--- src/rtl/rgb_to_gray_avalon_st_if.sv ---
// Avalon-ST sink/source pair plus the status conduit of the RGB-to-gray stage.
// slave = the converter's view, master = the view of whatever drives and observes it.
interface rgb_to_gray_avalon_st_if;
  logic [23:0] asi_sink1_data;
  logic        asi_sink1_startofpacket;
  logic        asi_sink1_endofpacket;
  logic        asi_sink1_valid;
  logic        asi_sink1_ready;
  logic        aso_source1_ready;
  logic [7:0]  aso_source1_data;
  logic        aso_source1_startofpacket;
  logic        aso_source1_endofpacket;
  logic        aso_source1_valid;
  logic        coe_status_clear;
  logic        coe_status_framing_error;
  logic [15:0] coe_status_frame_count;

  modport slave (
    input  asi_sink1_data, asi_sink1_startofpacket, asi_sink1_endofpacket, asi_sink1_valid,
    output asi_sink1_ready,
    input  aso_source1_ready,
    output aso_source1_data, aso_source1_startofpacket, aso_source1_endofpacket, aso_source1_valid,
    input  coe_status_clear,
    output coe_status_framing_error, coe_status_frame_count
  );

  modport master (
    output asi_sink1_data, asi_sink1_startofpacket, asi_sink1_endofpacket, asi_sink1_valid,
    input  asi_sink1_ready,
    output aso_source1_ready,
    input  aso_source1_data, aso_source1_startofpacket, aso_source1_endofpacket, aso_source1_valid,
    output coe_status_clear,
    input  coe_status_framing_error, coe_status_frame_count
  );
endinterface

--- src/rtl/rgb_to_gray_avalon_st.sv ---
// RGB888 -> 8-bit luma converter that re-frames the stream into packets of exactly
// IMG_X_SIZE*IMG_Y_SIZE pixels, with a sticky framing-error flag and a frame counter.
module rgb_to_gray_avalon_st #(
  parameter int IMG_X_SIZE = 320,
  parameter int IMG_Y_SIZE = 240
) (
  input  logic                   csi_clkrst_clk,
  input  logic                   csi_clkrst_reset_n,
  rgb_to_gray_avalon_st_if.slave st
);
  localparam int N  = IMG_X_SIZE * IMG_Y_SIZE;
  localparam int CW = $clog2(N);
  localparam logic [CW-1:0] LAST_IDX = CW'(N - 1);

  localparam logic [0:0] WAIT_SOP = 1'b0;
  localparam logic [0:0] IN_PKT   = 1'b1;

  logic [0:0]      state_q, state_d;
  logic [CW-1:0]   cnt_q, cnt_d;
  logic            s1_valid_q, s1_valid_d;
  logic            s1_sop_q, s1_sop_d;
  logic            s1_eop_q, s1_eop_d;
  logic            out_valid_q, out_valid_d;
  logic            out_sop_q, out_sop_d;
  logic            out_eop_q, out_eop_d;
  logic [7:0]      gray_q, gray_d;
  logic            err_q, err_d;
  logic [15:0]     fc_q, fc_d;

  logic            advance;
  logic            accept;
  logic            fwd;
  logic            fwd_sop;
  logic            fwd_eop;
  logic            new_err;
  logic            frame_done;
  logic [15:0]     sum;
  logic [2:0][15:0] prod_vec;

  // One global enable: the whole pipe moves only when the output slot can be refilled.
  assign advance = ~out_valid_q | st.aso_source1_ready;
  assign accept  = st.asi_sink1_valid & advance;

  always_comb begin
    state_d = state_q;
    cnt_d   = cnt_q;
    fwd     = 1'b0;
    fwd_sop = 1'b0;
    fwd_eop = 1'b0;
    new_err = 1'b0;
    if (accept) begin
      case (state_q)
        WAIT_SOP: begin
          if (st.asi_sink1_startofpacket) begin
            fwd     = 1'b1;
            fwd_sop = 1'b1;
            cnt_d   = CW'(1);
            state_d = IN_PKT;
          end else begin
            new_err = 1'b1;
          end
        end
        default: begin
          fwd     = 1'b1;
          new_err = st.asi_sink1_startofpacket;
          if (cnt_q == LAST_IDX) begin
            // Length wins over the source's framing: close the packet regardless.
            fwd_eop = 1'b1;
            cnt_d   = '0;
            state_d = WAIT_SOP;
            if (!st.asi_sink1_endofpacket) new_err = 1'b1;
          end else if (st.asi_sink1_endofpacket) begin
            fwd_eop = 1'b1;
            cnt_d   = '0;
            state_d = WAIT_SOP;
            new_err = 1'b1;
          end else begin
            cnt_d = cnt_q + CW'(1);
          end
        end
      endcase
    end
  end

  // Channel gi: 0=B, 1=G, 2=R, each weighted by its BT.601 coefficient scaled by 256.
  genvar gi;
  generate
    for (gi = 0; gi < 3; gi++) begin : g_chan
      localparam logic [15:0] COEF = (gi == 2) ? 16'd77 : (gi == 1) ? 16'd150 : 16'd29;
      logic [15:0] prod_q, prod_d;

      assign prod_d       = advance ? 16'(st.asi_sink1_data[gi*8 +: 8]) * COEF : prod_q;
      assign prod_vec[gi] = prod_q;

      always_ff @(posedge csi_clkrst_clk or negedge csi_clkrst_reset_n) begin
        if (!csi_clkrst_reset_n) prod_q <= '0;
        else                     prod_q <= prod_d;
      end
    end
  endgenerate

  assign sum = prod_vec[0] + prod_vec[1] + prod_vec[2] + 16'd128;

  always_comb begin
    s1_valid_d  = s1_valid_q;
    s1_sop_d    = s1_sop_q;
    s1_eop_d    = s1_eop_q;
    out_valid_d = out_valid_q;
    out_sop_d   = out_sop_q;
    out_eop_d   = out_eop_q;
    gray_d      = gray_q;
    if (advance) begin
      s1_valid_d  = fwd;
      s1_sop_d    = fwd_sop;
      s1_eop_d    = fwd_eop;
      out_valid_d = s1_valid_q;
      out_sop_d   = s1_sop_q;
      out_eop_d   = s1_eop_q;
      gray_d      = sum[15:8];
    end
  end

  assign frame_done = out_valid_q & out_eop_q & st.aso_source1_ready;

  // A new error outranks a simultaneous clear; a clear outranks a completing frame.
  always_comb begin
    err_d = (st.coe_status_clear ? 1'b0 : err_q) | new_err;
    fc_d  = st.coe_status_clear ? 16'd0 : fc_q + {15'd0, frame_done};
  end

  always_ff @(posedge csi_clkrst_clk or negedge csi_clkrst_reset_n) begin
    if (!csi_clkrst_reset_n) begin
      state_q     <= WAIT_SOP;
      cnt_q       <= '0;
      s1_valid_q  <= 1'b0;
      s1_sop_q    <= 1'b0;
      s1_eop_q    <= 1'b0;
      out_valid_q <= 1'b0;
      out_sop_q   <= 1'b0;
      out_eop_q   <= 1'b0;
      gray_q      <= '0;
      err_q       <= 1'b0;
      fc_q        <= '0;
    end else begin
      state_q     <= state_d;
      cnt_q       <= cnt_d;
      s1_valid_q  <= s1_valid_d;
      s1_sop_q    <= s1_sop_d;
      s1_eop_q    <= s1_eop_d;
      out_valid_q <= out_valid_d;
      out_sop_q   <= out_sop_d;
      out_eop_q   <= out_eop_d;
      gray_q      <= gray_d;
      err_q       <= err_d;
      fc_q        <= fc_d;
    end
  end

  assign st.asi_sink1_ready           = advance;
  assign st.aso_source1_valid         = out_valid_q;
  assign st.aso_source1_data          = gray_q;
  assign st.aso_source1_startofpacket = out_sop_q;
  assign st.aso_source1_endofpacket   = out_eop_q;
  assign st.coe_status_framing_error  = err_q;
  assign st.coe_status_frame_count    = fc_q;
endmodule

--- src/flat_wrapper.sv ---
// flat-port wrapper written by rule: the top's interface ports become plain ports
module rgb_to_gray_avalon_st_flat 
#(
  parameter int IMG_X_SIZE = 320,
  parameter int IMG_Y_SIZE = 240
)
  (csi_clkrst_clk, csi_clkrst_reset_n, st_asi_sink1_data, st_asi_sink1_startofpacket, st_asi_sink1_endofpacket, st_asi_sink1_valid, st_asi_sink1_ready, st_aso_source1_ready, st_aso_source1_data, st_aso_source1_startofpacket, st_aso_source1_endofpacket, st_aso_source1_valid, st_coe_status_clear, st_coe_status_framing_error, st_coe_status_frame_count);
  rgb_to_gray_avalon_st_if st_i ();
  input  logic csi_clkrst_clk;
  input  logic csi_clkrst_reset_n;
  input wire logic [$bits(st_i.asi_sink1_data)-1:0] st_asi_sink1_data;
  input wire logic [$bits(st_i.asi_sink1_startofpacket)-1:0] st_asi_sink1_startofpacket;
  input wire logic [$bits(st_i.asi_sink1_endofpacket)-1:0] st_asi_sink1_endofpacket;
  input wire logic [$bits(st_i.asi_sink1_valid)-1:0] st_asi_sink1_valid;
  output wire logic [$bits(st_i.asi_sink1_ready)-1:0] st_asi_sink1_ready;
  input wire logic [$bits(st_i.aso_source1_ready)-1:0] st_aso_source1_ready;
  output wire logic [$bits(st_i.aso_source1_data)-1:0] st_aso_source1_data;
  output wire logic [$bits(st_i.aso_source1_startofpacket)-1:0] st_aso_source1_startofpacket;
  output wire logic [$bits(st_i.aso_source1_endofpacket)-1:0] st_aso_source1_endofpacket;
  output wire logic [$bits(st_i.aso_source1_valid)-1:0] st_aso_source1_valid;
  input wire logic [$bits(st_i.coe_status_clear)-1:0] st_coe_status_clear;
  output wire logic [$bits(st_i.coe_status_framing_error)-1:0] st_coe_status_framing_error;
  output wire logic [$bits(st_i.coe_status_frame_count)-1:0] st_coe_status_frame_count;
  assign st_i.asi_sink1_data = st_asi_sink1_data;
  assign st_i.asi_sink1_startofpacket = st_asi_sink1_startofpacket;
  assign st_i.asi_sink1_endofpacket = st_asi_sink1_endofpacket;
  assign st_i.asi_sink1_valid = st_asi_sink1_valid;
  assign st_asi_sink1_ready = st_i.asi_sink1_ready;
  assign st_i.aso_source1_ready = st_aso_source1_ready;
  assign st_aso_source1_data = st_i.aso_source1_data;
  assign st_aso_source1_startofpacket = st_i.aso_source1_startofpacket;
  assign st_aso_source1_endofpacket = st_i.aso_source1_endofpacket;
  assign st_aso_source1_valid = st_i.aso_source1_valid;
  assign st_i.coe_status_clear = st_coe_status_clear;
  assign st_coe_status_framing_error = st_i.coe_status_framing_error;
  assign st_coe_status_frame_count = st_i.coe_status_frame_count;
  rgb_to_gray_avalon_st #(.IMG_X_SIZE(IMG_X_SIZE), .IMG_Y_SIZE(IMG_Y_SIZE)) u_core (.csi_clkrst_clk(csi_clkrst_clk), .csi_clkrst_reset_n(csi_clkrst_reset_n), .st(st_i));
endmodule
--- config.mk ---
export PLATFORM = asap7
export DESIGN_NAME = rgb_to_gray_avalon_st_flat
export DESIGN_NICKNAME = d
export VERILOG_FILES = /design/src/rtl/rgb_to_gray_avalon_st_if.sv /design/src/rtl/rgb_to_gray_avalon_st.sv /design/src/flat_wrapper.sv
export SDC_FILE = /design/constraint.sdc
export NUM_CORES = 1
export LEC_CHECK = 0
export ABC_CLOCK_PERIOD_IN_PS = 1320
export BUFFER_PORTS_ARGS = -buffer_cell BUFx2_ASAP7_75t_R
export CAP_MARGIN = 20
export CORE_ASPECT_RATIO = 0.75
export CORE_MARGIN = 3
export CORE_UTILIZATION = 60
export CORNER = TC
export DETAILED_ROUTE_END_ITERATION = 12
export MAX_ROUTING_LAYER = M5
export PLACE_DENSITY = 0.81
export SYNTH_ARGS = -nofsm -noshare
export SYNTH_HDL_FRONTEND = slang
export SYNTH_SLANG_ARGS = --single-unit
--- constraint.sdc ---
# times in ps, capacitances in fF
create_clock -name csi_clkrst_clk -period 1320 [get_ports csi_clkrst_clk]
set_input_delay 66 -clock csi_clkrst_clk [delete_from_list [all_inputs] [get_ports csi_clkrst_clk]]
set_output_delay 66 -clock csi_clkrst_clk [all_outputs]
set_load 0.5 [all_outputs]
* Word level (Yosys, flattened, before mapping)
Cells that the tools add are included.
Word-level totals: flip-flop bits (word level) 92, bits of input ports 31, word-level logic and storage cells 55
Operators by class: add/subtract/negate cells 5, multiply operators 3, equality and inequality tests 1, multiplexer cells 24, bitwise operators 6, reductions and logical operators 2
Operators with widths (count):
- $mux W17 | 4
- $mul A8 B7 Y15 const B | 2
- $mux W1 | 19
- $add A17 B1 Y17 const B | 1
- $eq A17 B17 Y1 const B | 1
- $add A13 B16 Y16 | 1
- $add A16 B1 Y16 | 1
- $add A16 B15 Y16 | 1
- $add A16 B8 Y16 const B | 1
- $mux W16 | 1
- $mul A8 B5 Y13 const B | 1
- $and A1 B1 Y1 | 3
- $or A1 B1 Y1 | 2
- $reduce_and A2 Y1 | 1
- $reduce_bool A2 Y1 | 1
- $not A1 Y1 | 1

* Logic depth before layout (Yosys ltp)
Gate-level depths: netlist of the first run.
depth after elaboration 5, mapped depth 15, mapped depth without buffers 14

* Worst setup path before layout of the first run
Ideal clock, no wire load.
kind input-to-reg, start point in st_asi_sink1_data[8], end point reg u_core.g_chan[1].prod_q[13], library setup time 18.8 ps, data arrival time 569.3 ps, path slack 731.9 ps, stages 15, path buffers 1, cells stage by stage BUFx2 -> INVx1 -> FAx1 -> AND3x1 -> INVx1 -> FAx1 -> AND4x1 -> AOI21x1 -> AOI21x1 -> OA21x2 -> OA211x2 -> OA21x2 -> OR5x1 -> INVx1 -> OR3x1
On the way: longest elaborated chain between the ends 1
RTL lines:
- start: declaration | RTL line flat_wrapper.sv:11 | input wire logic [$bits(st_i.asi_sink1_data)-1:0] st_asi_sink1_data;
- $mul A8 B7 Y15 | RTL line rgb_to_gray_avalon_st.sv:92 | assign prod_d = advance ? 16'(st.asi_sink1_data[gi*8 +: 8]) * COEF : prod_q;
- end signal: assignment | RTL line rgb_to_gray_avalon_st.sv:97 | else prod_q <= prod_d;
- end: declaration | RTL line rgb_to_gray_avalon_st.sv:90 | logic [15:0] prod_q, prod_d;
No other way between the ends. A chain may end at the register's enable or synchronous reset.

* Worst setup path after layout of the first run
start point in st_asi_sink1_data[19], end point reg u_core.g_chan[2].prod_q[12]
On the way: longest elaborated chain between the ends 1
RTL lines (RTL line):
- $mul A8 B7 Y15 | rgb_to_gray_avalon_st.sv:92
- end signal: assignment | rgb_to_gray_avalon_st.sv:97
- end: declaration | rgb_to_gray_avalon_st.sv:90
No other way between the ends.

==> impl_metrics.ini, run 1 <==
[global_routing]
grt_max_degree = 66
grt_util_all_layers_pct = 8.53
grt_pass1_vias = 7195
grt-ovfl-total = 0
grt_first_pass_wirelength_um = 3670

[clocking]
cts_buffer_depth = 2
cts.sinks = 92
numCtsBuffers = 9
clk_latency_ps = 69
htreeDepth = 3
cts_hold_buf = 0
cts_setup_buffers = 0
cts_tree = done
cts.repair.resized = 0
ctsRootBufferMaster = BUFx4
path_clk_slew_ps = 30

[cells_and_area]
antenna_cells = 0
layout_commonest_cell = INVx1
finalNetCount = 1100
fin_area_um2 = 130
fin_cells = 1127
mostFrequentLayoutCells = INVx1 (101), DFFASRHQNx1 (92), TIEHIx1 (92)
drive_gt1_share_pct = 34.1
synthToLayoutAreaGrowth_pct = 8.25

[place]
gp_congestion = 0.609
dp.cells = 1111
placedInstanceArea_um2 = 128
dp.final_hpwl_um = 1800
place.port_buffers = 59

[logic_synthesis]
ys_seq_area_share_pct = 28.9
ys_ff_latch = 92
synth_top_cell_by_area = DFFASRHQNx1
syn_area_um2 = 121
yosys_warnings = 1
syn_avg_cell_area_um2 = 0.132
synth.distinct_cells = 43
yosysTopAreaCellShare_pct = 28.9
synthTopCellsByArea = DFFASRHQNx1 (29%), XNOR2x2 (9.0%), XOR2x2 (6.0%)
ys_async_sr_fraction_pct = 100
postSynthCellCount = 913
ys.flop_type = DFFASRHQNx1

[run_status]
status = finished clean

[floorplanning]
coreArea_um2 = 194
die_w_um = 22.4
die-height_um = 18.3
num_rows = 44
io_pins = 60
start_util_pct = 62.2
fp.dieArea_um2 = 409

[min_path]
hold_class = input port to async pin

[detailed_routing]
detail-route-antenna-nets = 0
drtIter0Drc = 289
drt_wl_total_um = 2270
vias_per_cell = 7.34
wl_per_cell_um = 2.01
drc = 0
num_vias = 8269
first_pass_iters = 4

[worst_setup_path]
cp_max_fo = 23
cp.arrival_ps = 658
crit_type = input port to flop
cp-start-kind = input port
critPathCaptureType = flop
required_ps = 1370

[sta]
fin_setup_tns_ps = 0
slew_violations = 0
period_share_pct = 46.1
rsz0062_at_grt = false
finalSetupViolCount = 0
tightest_slew_ps = 232
slew_headroom_pct = 27.4
hold_violations = 0
period_minus_slack_ps = 608
fmax_ghz = 1.64
finClkSkew_ps = 4.92

[pwr]
vdd_ir_drop_max_mv = 4.54
leakagePower_uw = 0.0873
p_per_area_mw_per_mm2 = 4720

[flow_run]
max-cap-violations = 0
state kept, by name (all words and copies together), names as in the netlist:
register and cells:
u_core.cnt_q 17, u_core.st.aso_source1_data 8, u_core.state_q 1, u_core.st.aso_source1_endofpacket 1, u_core.st.aso_source1_valid 1, u_core.s1_sop_q 1
u_core.g_chan.prod_q 43, u_core.st.aso_source1_startofpacket 1, u_core.s1_eop_q 1, u_core.st.coe_status_framing_error 1, u_core.s1_valid_q 1, u_core.st.coe_status_frame_count 16
path summary, 6_finish.rpt:
check                                              startpoint                       endpoint  slack (ps)  cells after the start
worst max-delay path                    st_asi_sink1_data[19]    u_core.g_chan[2].prod_q[12]         712                     13
worst min-delay path                       csi_clkrst_reset_n                u_core.cnt_q[9]          16                      1
worst max register to register    u_core.st.aso_source1_valid               u_core.cnt_q[14]         746                     10
worst min register to register  u_core.st.aso_source1_data[3]  u_core.st.aso_source1_data[3]          55                      1
max in group asynchronous                  csi_clkrst_reset_n    u_core.g_chan[1].prod_q[12]        1163                      2
min in group csi_clkrst_clk          st_asi_sink1_endofpacket                u_core.cnt_q[0]          22                      3
layer usage:
metal,vias up,global-route usage (%),wire [µm]
M7,-,-,0
M6,0,-,0
M5,0,1.60,62
M4,48,1.75,240
M3,477,11.8,1040
M2,4593,16.8,924
M1,3151,-,-
critical path, cell delays in order:
cell and delay [ps]:
BUFx2 50, INVx1 48, FAx1 110, AND3x1 37, INVx1 14, FAx1 117, INVx1 44, XNOR2x2 45
AO31x2 21, OA21x2 24, OA21x2 25, XOR2x2 33, AO21x1 18
Yosys cell counts, types with 2 or more instances:
| library cell | instances |
|---|---|
| AND2x2 | 59 |
| AND3x1 | 56 |
| AND4x1 | 16 |
| AND5x1 | 4 |
| AO21x1 | 59 |
| AO221x1 | 7 |
| AO22x1 | 4 |
| AO32x1 | 11 |
| AOI211x1 | 3 |
| AOI21x1 | 19 |
| AOI22x1 | 4 |
| BUFx2 | 40 |
| BUFx3 | 2 |
| DFFASRHQNx1 | 92 |
| FAx1 | 35 |
| INVx1 | 101 |
| INVx2 | 3 |
| MAJx2 | 17 |
| NAND2x1 | 52 |
| NOR2x1 | 37 |
| NOR3x1 | 2 |
| OA211x2 | 13 |
| OA21x2 | 34 |
| OA221x2 | 2 |
| OA22x2 | 4 |
| OAI21x1 | 28 |
| OAI22x1 | 2 |
| OR2x2 | 24 |
| OR3x1 | 44 |
| OR4x1 | 10 |
| OR5x1 | 6 |
| XNOR2x2 | 68 |
| XOR2x2 | 45 |
metrics by stage:
stage | power (µW) | hold slack [ps] | setup slack [ps] | util, %
after floorplan | 529 | 44.8 | 732 | -
after global placement | 562 | 56.7 | 657 | 66.3
after detailed placement | 566 | 57.0 | 642 | 66.3
after CTS | 617 | 17.1 | 717 | 67.3
after global routing | 642 | 15.9 | 685 | 67.3
final | 616 | 16.3 | 712 | 67.3
power by group:
group | switching (µW) | internal, µW | leakage (µW)
clock network | 32.0 | 18.6 | 0.00224
logic | 201 | 239 | 0.0699
registers | 24.6 | 100 | 0.0151
total | 258 | 358 | 0.0873
kinds of logic (layout without fill, tap and decap cells):
logic type / after synthesis / after routing / synth area share, %
fa+ha+maj: 52 / 52 / 7.78
other cells: 1 / 92 / 0.0363
flops: 92 / 92 / 28.9
xor+xnor: 114 / 114 / 15.2
simple gates: 313 / 313 / 23.5
buf+inv: 146 / 181 / 6.37
compound gates: 195 / 195 / 18.2
layout make-up:
class,count,area [µm²]
fillers,1016,63.3
multi-input cells,674,77.9
tie cells,92,4.02
flip-flops and latches,92,34.9
well taps,88,2.57
clock inverters,6,0.875
clock buffers,10,1.12
repair buffers,61,4.49
inverters,104,4.59
(Power assumes the default switching activity.)
==> run 2, diff against run 1 <==
--- a/config.mk
+++ b/config.mk
@@ -5,7 +5,7 @@
 export SDC_FILE = /design/constraint.sdc
 export NUM_CORES = 1
 export LEC_CHECK = 0
-export ABC_CLOCK_PERIOD_IN_PS = 1320
+export ABC_CLOCK_PERIOD_IN_PS = 630
 export BUFFER_PORTS_ARGS = -buffer_cell BUFx2_ASAP7_75t_R
 export CAP_MARGIN = 20
 export CORE_ASPECT_RATIO = 0.75
==> constraint.sdc (replaced) <==
# times in ps, capacitances in fF
create_clock -name csi_clkrst_clk -period 630 [get_ports csi_clkrst_clk]
set_input_delay 31.5 -clock csi_clkrst_clk [delete_from_list [all_inputs] [get_ports csi_clkrst_clk]]
set_output_delay 31.5 -clock csi_clkrst_clk [all_outputs]
set_load 0.5 [all_outputs]
==> run 2 against run 1 <==
Compared with the run above: final area up 2.0%; largest power group unchanged; global-route usage is essentially flat; via count increased by 0.34%; hold slack got worse by 11 ps; non-clock buffer count grew 22; final cell count up 2.0%; utilization increased by 1.3 points; clock-buffer cell count fell by 1; combinational power increased by 110%; clock skew increased by 0.80 ps.
==> impl_metrics.ini, run 2 (synthesis results as in run 1) <==
[clocking]
cts.repair.resized = 0
cts_buffer_depth = 2
cts.sinks = 92
cts_tree = done
path_clk_slew_ps = 33
cts_setup_buffers = 0
htreeDepth = 3
ctsRootBufferMaster = BUFx4
numCtsBuffers = 9
clk_latency_ps = 69
cts_hold_buf = 13

[place]
dp.final_hpwl_um = 1810
place.port_buffers = 59
gp_congestion = 0.587
dp_slack_ps = 37.4

[floorplanning]
coreArea_um2 = 194
die-height_um = 18.3
start_util_pct = 62.2
fp.dieArea_um2 = 409
num_rows = 44
io_pins = 60
die_w_um = 22.4

[global_routing]
grt-ovfl-total = 0
grt_first_pass_wirelength_um = 3700
grt_util_all_layers_pct = 8.55
grt_max_degree = 66
grt_pass1_vias = 7475

[worst_setup_path]
critPathCaptureType = flop
cp.arrival_ps = 591
cp_max_fo = 8
crit_type = input port to flop
required_ps = 681
cp-start-kind = input port

[detailed_routing]
vias_per_cell = 7.22
drc = 0
drt_wl_total_um = 2260
wl_per_cell_um = 1.97
detail-route-antenna-nets = 0
num_vias = 8297
first_pass_iters = 4
drtIter0Drc = 276

[sta]
slew_violations = 0
fmax_ghz = 1.85
layout_setup_ws_ps = 90.5
period_minus_slack_ps = 539
period_share_pct = 85.6
whs_ps = 5.64
hold_violations = 0
slew_headroom_pct = 24.5
finClkSkew_ps = 5.72
finalSetupViolCount = 0
tightest_slew_ps = 242
fin_setup_tns_ps = 0
rsz0062_at_grt = false

[flow_run]
max-cap-violations = 0

[cells_and_area]
largest-register = u_core.g_chan.prod_q
synthToLayoutAreaGrowth_pct = 10.4
layout_commonest_cell = INVx1
finalNetCount = 1122
drive_gt1_share_pct = 35.4
mostFrequentLayoutCells = INVx1 (101), DFFASRHQNx1 (92), TIEHIx1 (92)
utilization_pct = 68.7
antenna_cells = 0
largest_reg_flops = 43
fill_cells = 1022

[pwr]
vdd_ir_drop_max_mv = 9.90
leakagePower_uw = 0.0891
p_per_area_mw_per_mm2 = 9770
p_total_uw = 1300

[run_status]
status = finished clean

[min_path]
hold_class = input port to flop
-- run 2: cell type report --
class                      instances  area (µm²)  area share (%)
clock buffer                       9       0.919           0.690
clock inverter                     7        1.94            1.46
inverter                         104        4.59            3.45
multi-input combinational        674        77.9            58.6
sequential                        92        34.9            26.2
tap                               88        2.57            1.93
tie                               92        4.02            3.02
timing repair buffer              83        6.20            4.66
-- run 2: where the power goes --
| group | total [µW] | internal (µW) | switching [µW] | leakage [µW] |
|---|---|---|---|---|
| registers | 261 | 210 | 50.7 | 0.0151 |
| clock network | 110 | 35.9 | 74.2 | 0.00229 |
| logic | 929 | 506 | 422 | 0.0717 |
-- run 2: final timing paths --
check | end | startpoint | slack (ps) | cells past startpoint
worst max-delay path | u_core.g_chan[1].prod_q[13] | st_asi_sink1_data[8] | 91 | 16
min in group asynchronous | u_core.cnt_q[14] | csi_clkrst_reset_n | 9 | 3
worst min-delay path | u_core.st.coe_status_framing_error | st_asi_sink1_startofpacket | 6 | 4
worst min register to register | u_core.st.aso_source1_data[3] | u_core.st.aso_source1_data[3] | 57 | 1
max in group asynchronous | u_core.g_chan[1].prod_q[12] | csi_clkrst_reset_n | 560 | 3
worst max register to register | u_core.st.aso_source1_data[5] | u_core.g_chan[1].prod_q[5] | 126 | 10
-- run 2: metrics by stage --
step	instances	instance area, µm²
5_1_grt	1149	133
6_report	1149	133
3_5_place_dp	1118	129
4_1_cts	1147	133
3_3_place_gp	1118	129
2_1_floorplan	1004	125
-- run 2: metal layers --
metal | vias to the layer above | wire (µm) | GRT usage, %
M1 | 3194 | - | -
M2 | 4580 | 908 | 16.7
M3 | 476 | 1060 | 12.2
M4 | 47 | 233 | 1.61
M5 | 0 | 56 | 1.40
M6 | 0 | 0 | -
M7 | - | 0 | -
-- run 2: critical path: stages --
cell and delay [ps]:
BUFx2 15, BUFx2 28, INVx1 31, FAx1 89, AND3x1 34, INVx1 14, FAx1 108, AND4x1 44
AOI21x1 14, AOI21x1 10, OA21x2 27, OA211x2 41, OA21x2 30, OR5x1 47, INVx1 10, OR3x1 15
==> run 3, diff against run 2 <==
--- a/config.mk
+++ b/config.mk
@@ -5,6 +5,7 @@
 export SDC_FILE = /design/constraint.sdc
 export NUM_CORES = 1
 export LEC_CHECK = 0
+export ABC_AREA = 1
 export ABC_CLOCK_PERIOD_IN_PS = 630
 export BUFFER_PORTS_ARGS = -buffer_cell BUFx2_ASAP7_75t_R
 export CAP_MARGIN = 20
@@ -15,6 +16,7 @@
 export DETAILED_ROUTE_END_ITERATION = 12
 export MAX_ROUTING_LAYER = M5
 export PLACE_DENSITY = 0.81
+export REMOVE_ABC_BUFFERS = 1
 export SYNTH_ARGS = -nofsm -noshare
 export SYNTH_HDL_FRONTEND = slang
 export SYNTH_SLANG_ARGS = --single-unit
==> run 3 against run 2 <==
Compared with the run above: synthesized cell count is 7.0% higher; clock-buffer cell count is 1 higher; hold slack worse by 1.1 ps; first-iteration DRC count shrank 29%; global-route usage is 0.28 points lower; sequential power is 3% lower; highest routed layer unchanged; power is essentially flat.
==> impl_metrics.ini, run 3 <==
[clocking]
ctsRootBufferMaster = BUFx4
cts_buffer_depth = 2
cts_setup_buffers = 0
path_clk_slew_ps = 28
cts_tree = done
cts.sinks = 92
numCtsBuffers = 9
clk_latency_ps = 69
htreeDepth = 3

[detailed_routing]
wl_m4_um = 237
first_pass_iters = 2
vias_per_cell = 6.66
num_vias = 8114
m2_length_um = 856
drt_wl_total_um = 2130
drtIter0Drc = 197
dr_wl_m3_um = 990
wl_per_cell_um = 1.75
drc = 0
detail-route-antenna-nets = 0

[logic_synthesis]
ys_top_cells_by_count = INVx1 (170), NAND2x1 (102), DFFASRHQNx1 (92), NOR2x1 (92), OAI21x1 (66)
synth_top_cell_by_area = DFFASRHQNx1
synth.most_common_cell = INVx1
synthAdderAreaFrac_pct = 6.44
synth_comb_area_leader = simple AND/OR/NAND/NOR gates
ys_ff_latch = 92
ys.flop_type = DFFASRHQNx1
synth_xor_area_share_pct = 11.7
ys_seq_area_share_pct = 28.8
yosysTopAreaCellShare_pct = 28.8
synth_compound_area_share_pct = 18.1
syn_avg_cell_area_um2 = 0.124
ys_async_sr_fraction_pct = 100
yosys_warnings = 1
syn_area_um2 = 121
synthTopCellsByArea = DFFASRHQNx1 (29%), XOR2x2 (8.3%), NAND2x1 (7.4%)
synth-simple-area-share_pct = 26.8
postSynthCellCount = 977
synth.distinct_cells = 36

[pwr]
p_int_uw = 682
share_comb_of_total_power_pct = 72.6
switching_share_pct = 47.5
power.share.clock_pct = 7.8
leakagePower_uw = 0.0861
p_sw_uw = 618
p_per_area_mw_per_mm2 = 9770
vdd_ir_drop_max_mv = 5.82
seqPwrFrac_pct = 19.6
p_total_uw = 1300

[worst_setup_path]
crit_path_top_delay_cell = FAx1
crit_type = input port to flop
critPathCaptureType = flop
cp-start-kind = input port
rrSetupSlack_ps = 179
worstReg2RegStart = u_core.g_chan[2].prod_q[9]
crit_buf_inv = 3
critical_path.most_common_cell = FAx1
crit_chain = BUFx2, INVx1, FAx1, XNOR2x2, FAx1, FAx1, FAx1, INVx1, MAJx2, OA21x2, OA21x2, AOI21x1, XNOR2x2, OAI21x1
cp_max_fo = 6
cp.arrival_ps = 526
critPathMaxStageDelay_ps = 79
required_ps = 675
cp_top_family = adder cells
startpoint = st_asi_sink1_data[4]

[min_path]
min_from = st_asi_sink1_data[1]
hold_class = input port to flop

[sta]
fin_setup_tns_ps = 0
fmax_ghz = 2.08
slew_violations = 0
period_minus_slack_ps = 481
tightest_slew_ps = 268
hold_violations = 0
period_share_pct = 76.4
slew_headroom_pct = 16.4
finalSetupViolCount = 0
finClkSkew_ps = 5.53
layout_setup_ws_ps = 149
rsz0062_at_grt = false

[floorplanning]
die-height_um = 18.3
num_rows = 44
fp.dieArea_um2 = 410
die_w_um = 22.4
start_util_pct = 62.3
io_pins = 60
coreArea_um2 = 194

[global_routing]
grt-ovfl-total = 0
grt_pass1_vias = 7552
grt_first_pass_wirelength_um = 3590
grt_max_degree = 54
grt_util_all_layers_pct = 8.27

[cells_and_area]
antenna_cells = 0
regArea_um2 = 34.9
synthToLayoutAreaGrowth_pct = 9.85
utilization_pct = 68.4
fin_cells = 1219
fill_cells = 1035
finalNetCount = 1193
drive_gt1_share_pct = 23.6
largest-register = u_core.g_chan.prod_q
largest_reg_flops = 43
multi_input_area_um2 = 76.3
layout_commonest_cell = INVx1
mostFrequentLayoutCells = INVx1 (169), NAND2x1 (102), NOR2x1 (92), DFFASRHQNx1 (92), TIEHIx1 (92)

[place]
dp.final_hpwl_um = 1750
gp_congestion = 0.580
dp_slack_ps = 77.3
place.port_buffers = 59
dp.cells = 1192

[run_status]
status = finished clean

[flow_run]
max-cap-violations = 0
## run 3: cell types whose count changed after synthesis, sizes merged, moves of 16 or more
cell,delta
AOI21,+18
BUF,-16
INV,+71
NAND2,+49
NOR2,+56
OAI21,+38
OR2,-20
OR3,-18
XNOR2,-46
XOR2,+20
## run 3: repair_timing
| action | in CTS | in global routing |
|---|---|---|
| gates resized for setup | 0 | 0 |
| hold buffers | 11 | 1 |
| endpoints found under the hold margin | 48 | 1 |
## run 3: kinds of logic after synthesis
group | after synthesis
fa+ha+maj | 40
flops | 92
simple gates | 352
buf+inv | 201
compound gates | 203
xor+xnor | 88
other cells | 1
## run 3: per-stage QoR
stage / instance area [µm²] / hold slack (ps)
2_1_floorplan: 123 / 10.3
3_3_place_gp: 130 / 49.3
3_5_place_dp: 130 / 49.9
4_1_cts: 133 / 0.992
5_1_grt: 133 / 0.759
6_report: 133 / 4.50
## run 3: worst paths after layout
| path | end | cells past startpoint |
|---|---|---|
| worst max-delay path | u_core.g_chan[0].prod_q[11] | 14 |
| worst min-delay path | u_core.g_chan[0].prod_q[1] | 3 |
| worst max register to register | u_core.st.aso_source1_data[6] | 14 |
| worst min register to register | u_core.st.aso_source1_data[3] | 1 |
| max in group asynchronous | u_core.g_chan[0].prod_q[2] | 3 |
| min in group asynchronous | u_core.st.coe_status_frame_count[5] | 3 |
## run 3: power groups by stage
stage               Combinational, µW  Clock (µW)  Sequential [µW]
floorplan                         858           0              252
global placement                  929           0              259
detailed placement                943           0              260
CTS                               945         102              255
global route                      998         108              258
finish                            944         102              254
## run 3: layer usage
layer | track usage (%) | vias up | part of all wire, %
M1 | - | 3206 | -
M2 | 15.6 | 4440 | 40
M3 | 12.0 | 431 | 47
M4 | 2.12 | 37 | 11
M5 | 1.18 | 0 | 2.1
M6 | - | 0 | 0
M7 | - | - | 0
## run 3: layout make-up
type / instances / area share, %
multi-input combinational: 683 / 57.4
sequential: 92 / 26.2
inverter: 175 / 5.82
timing repair buffer: 74 / 4.10
tie: 92 / 3.02
tap: 88 / 1.93
clock buffer: 10 / 0.844
clock inverter: 5 / 0.712
## run 3: worst min-delay path, delay by kind of cell
family	cells	cell delay, ps
AO/OA/AOI/OAI	1	22
buffers and inverters	2	36
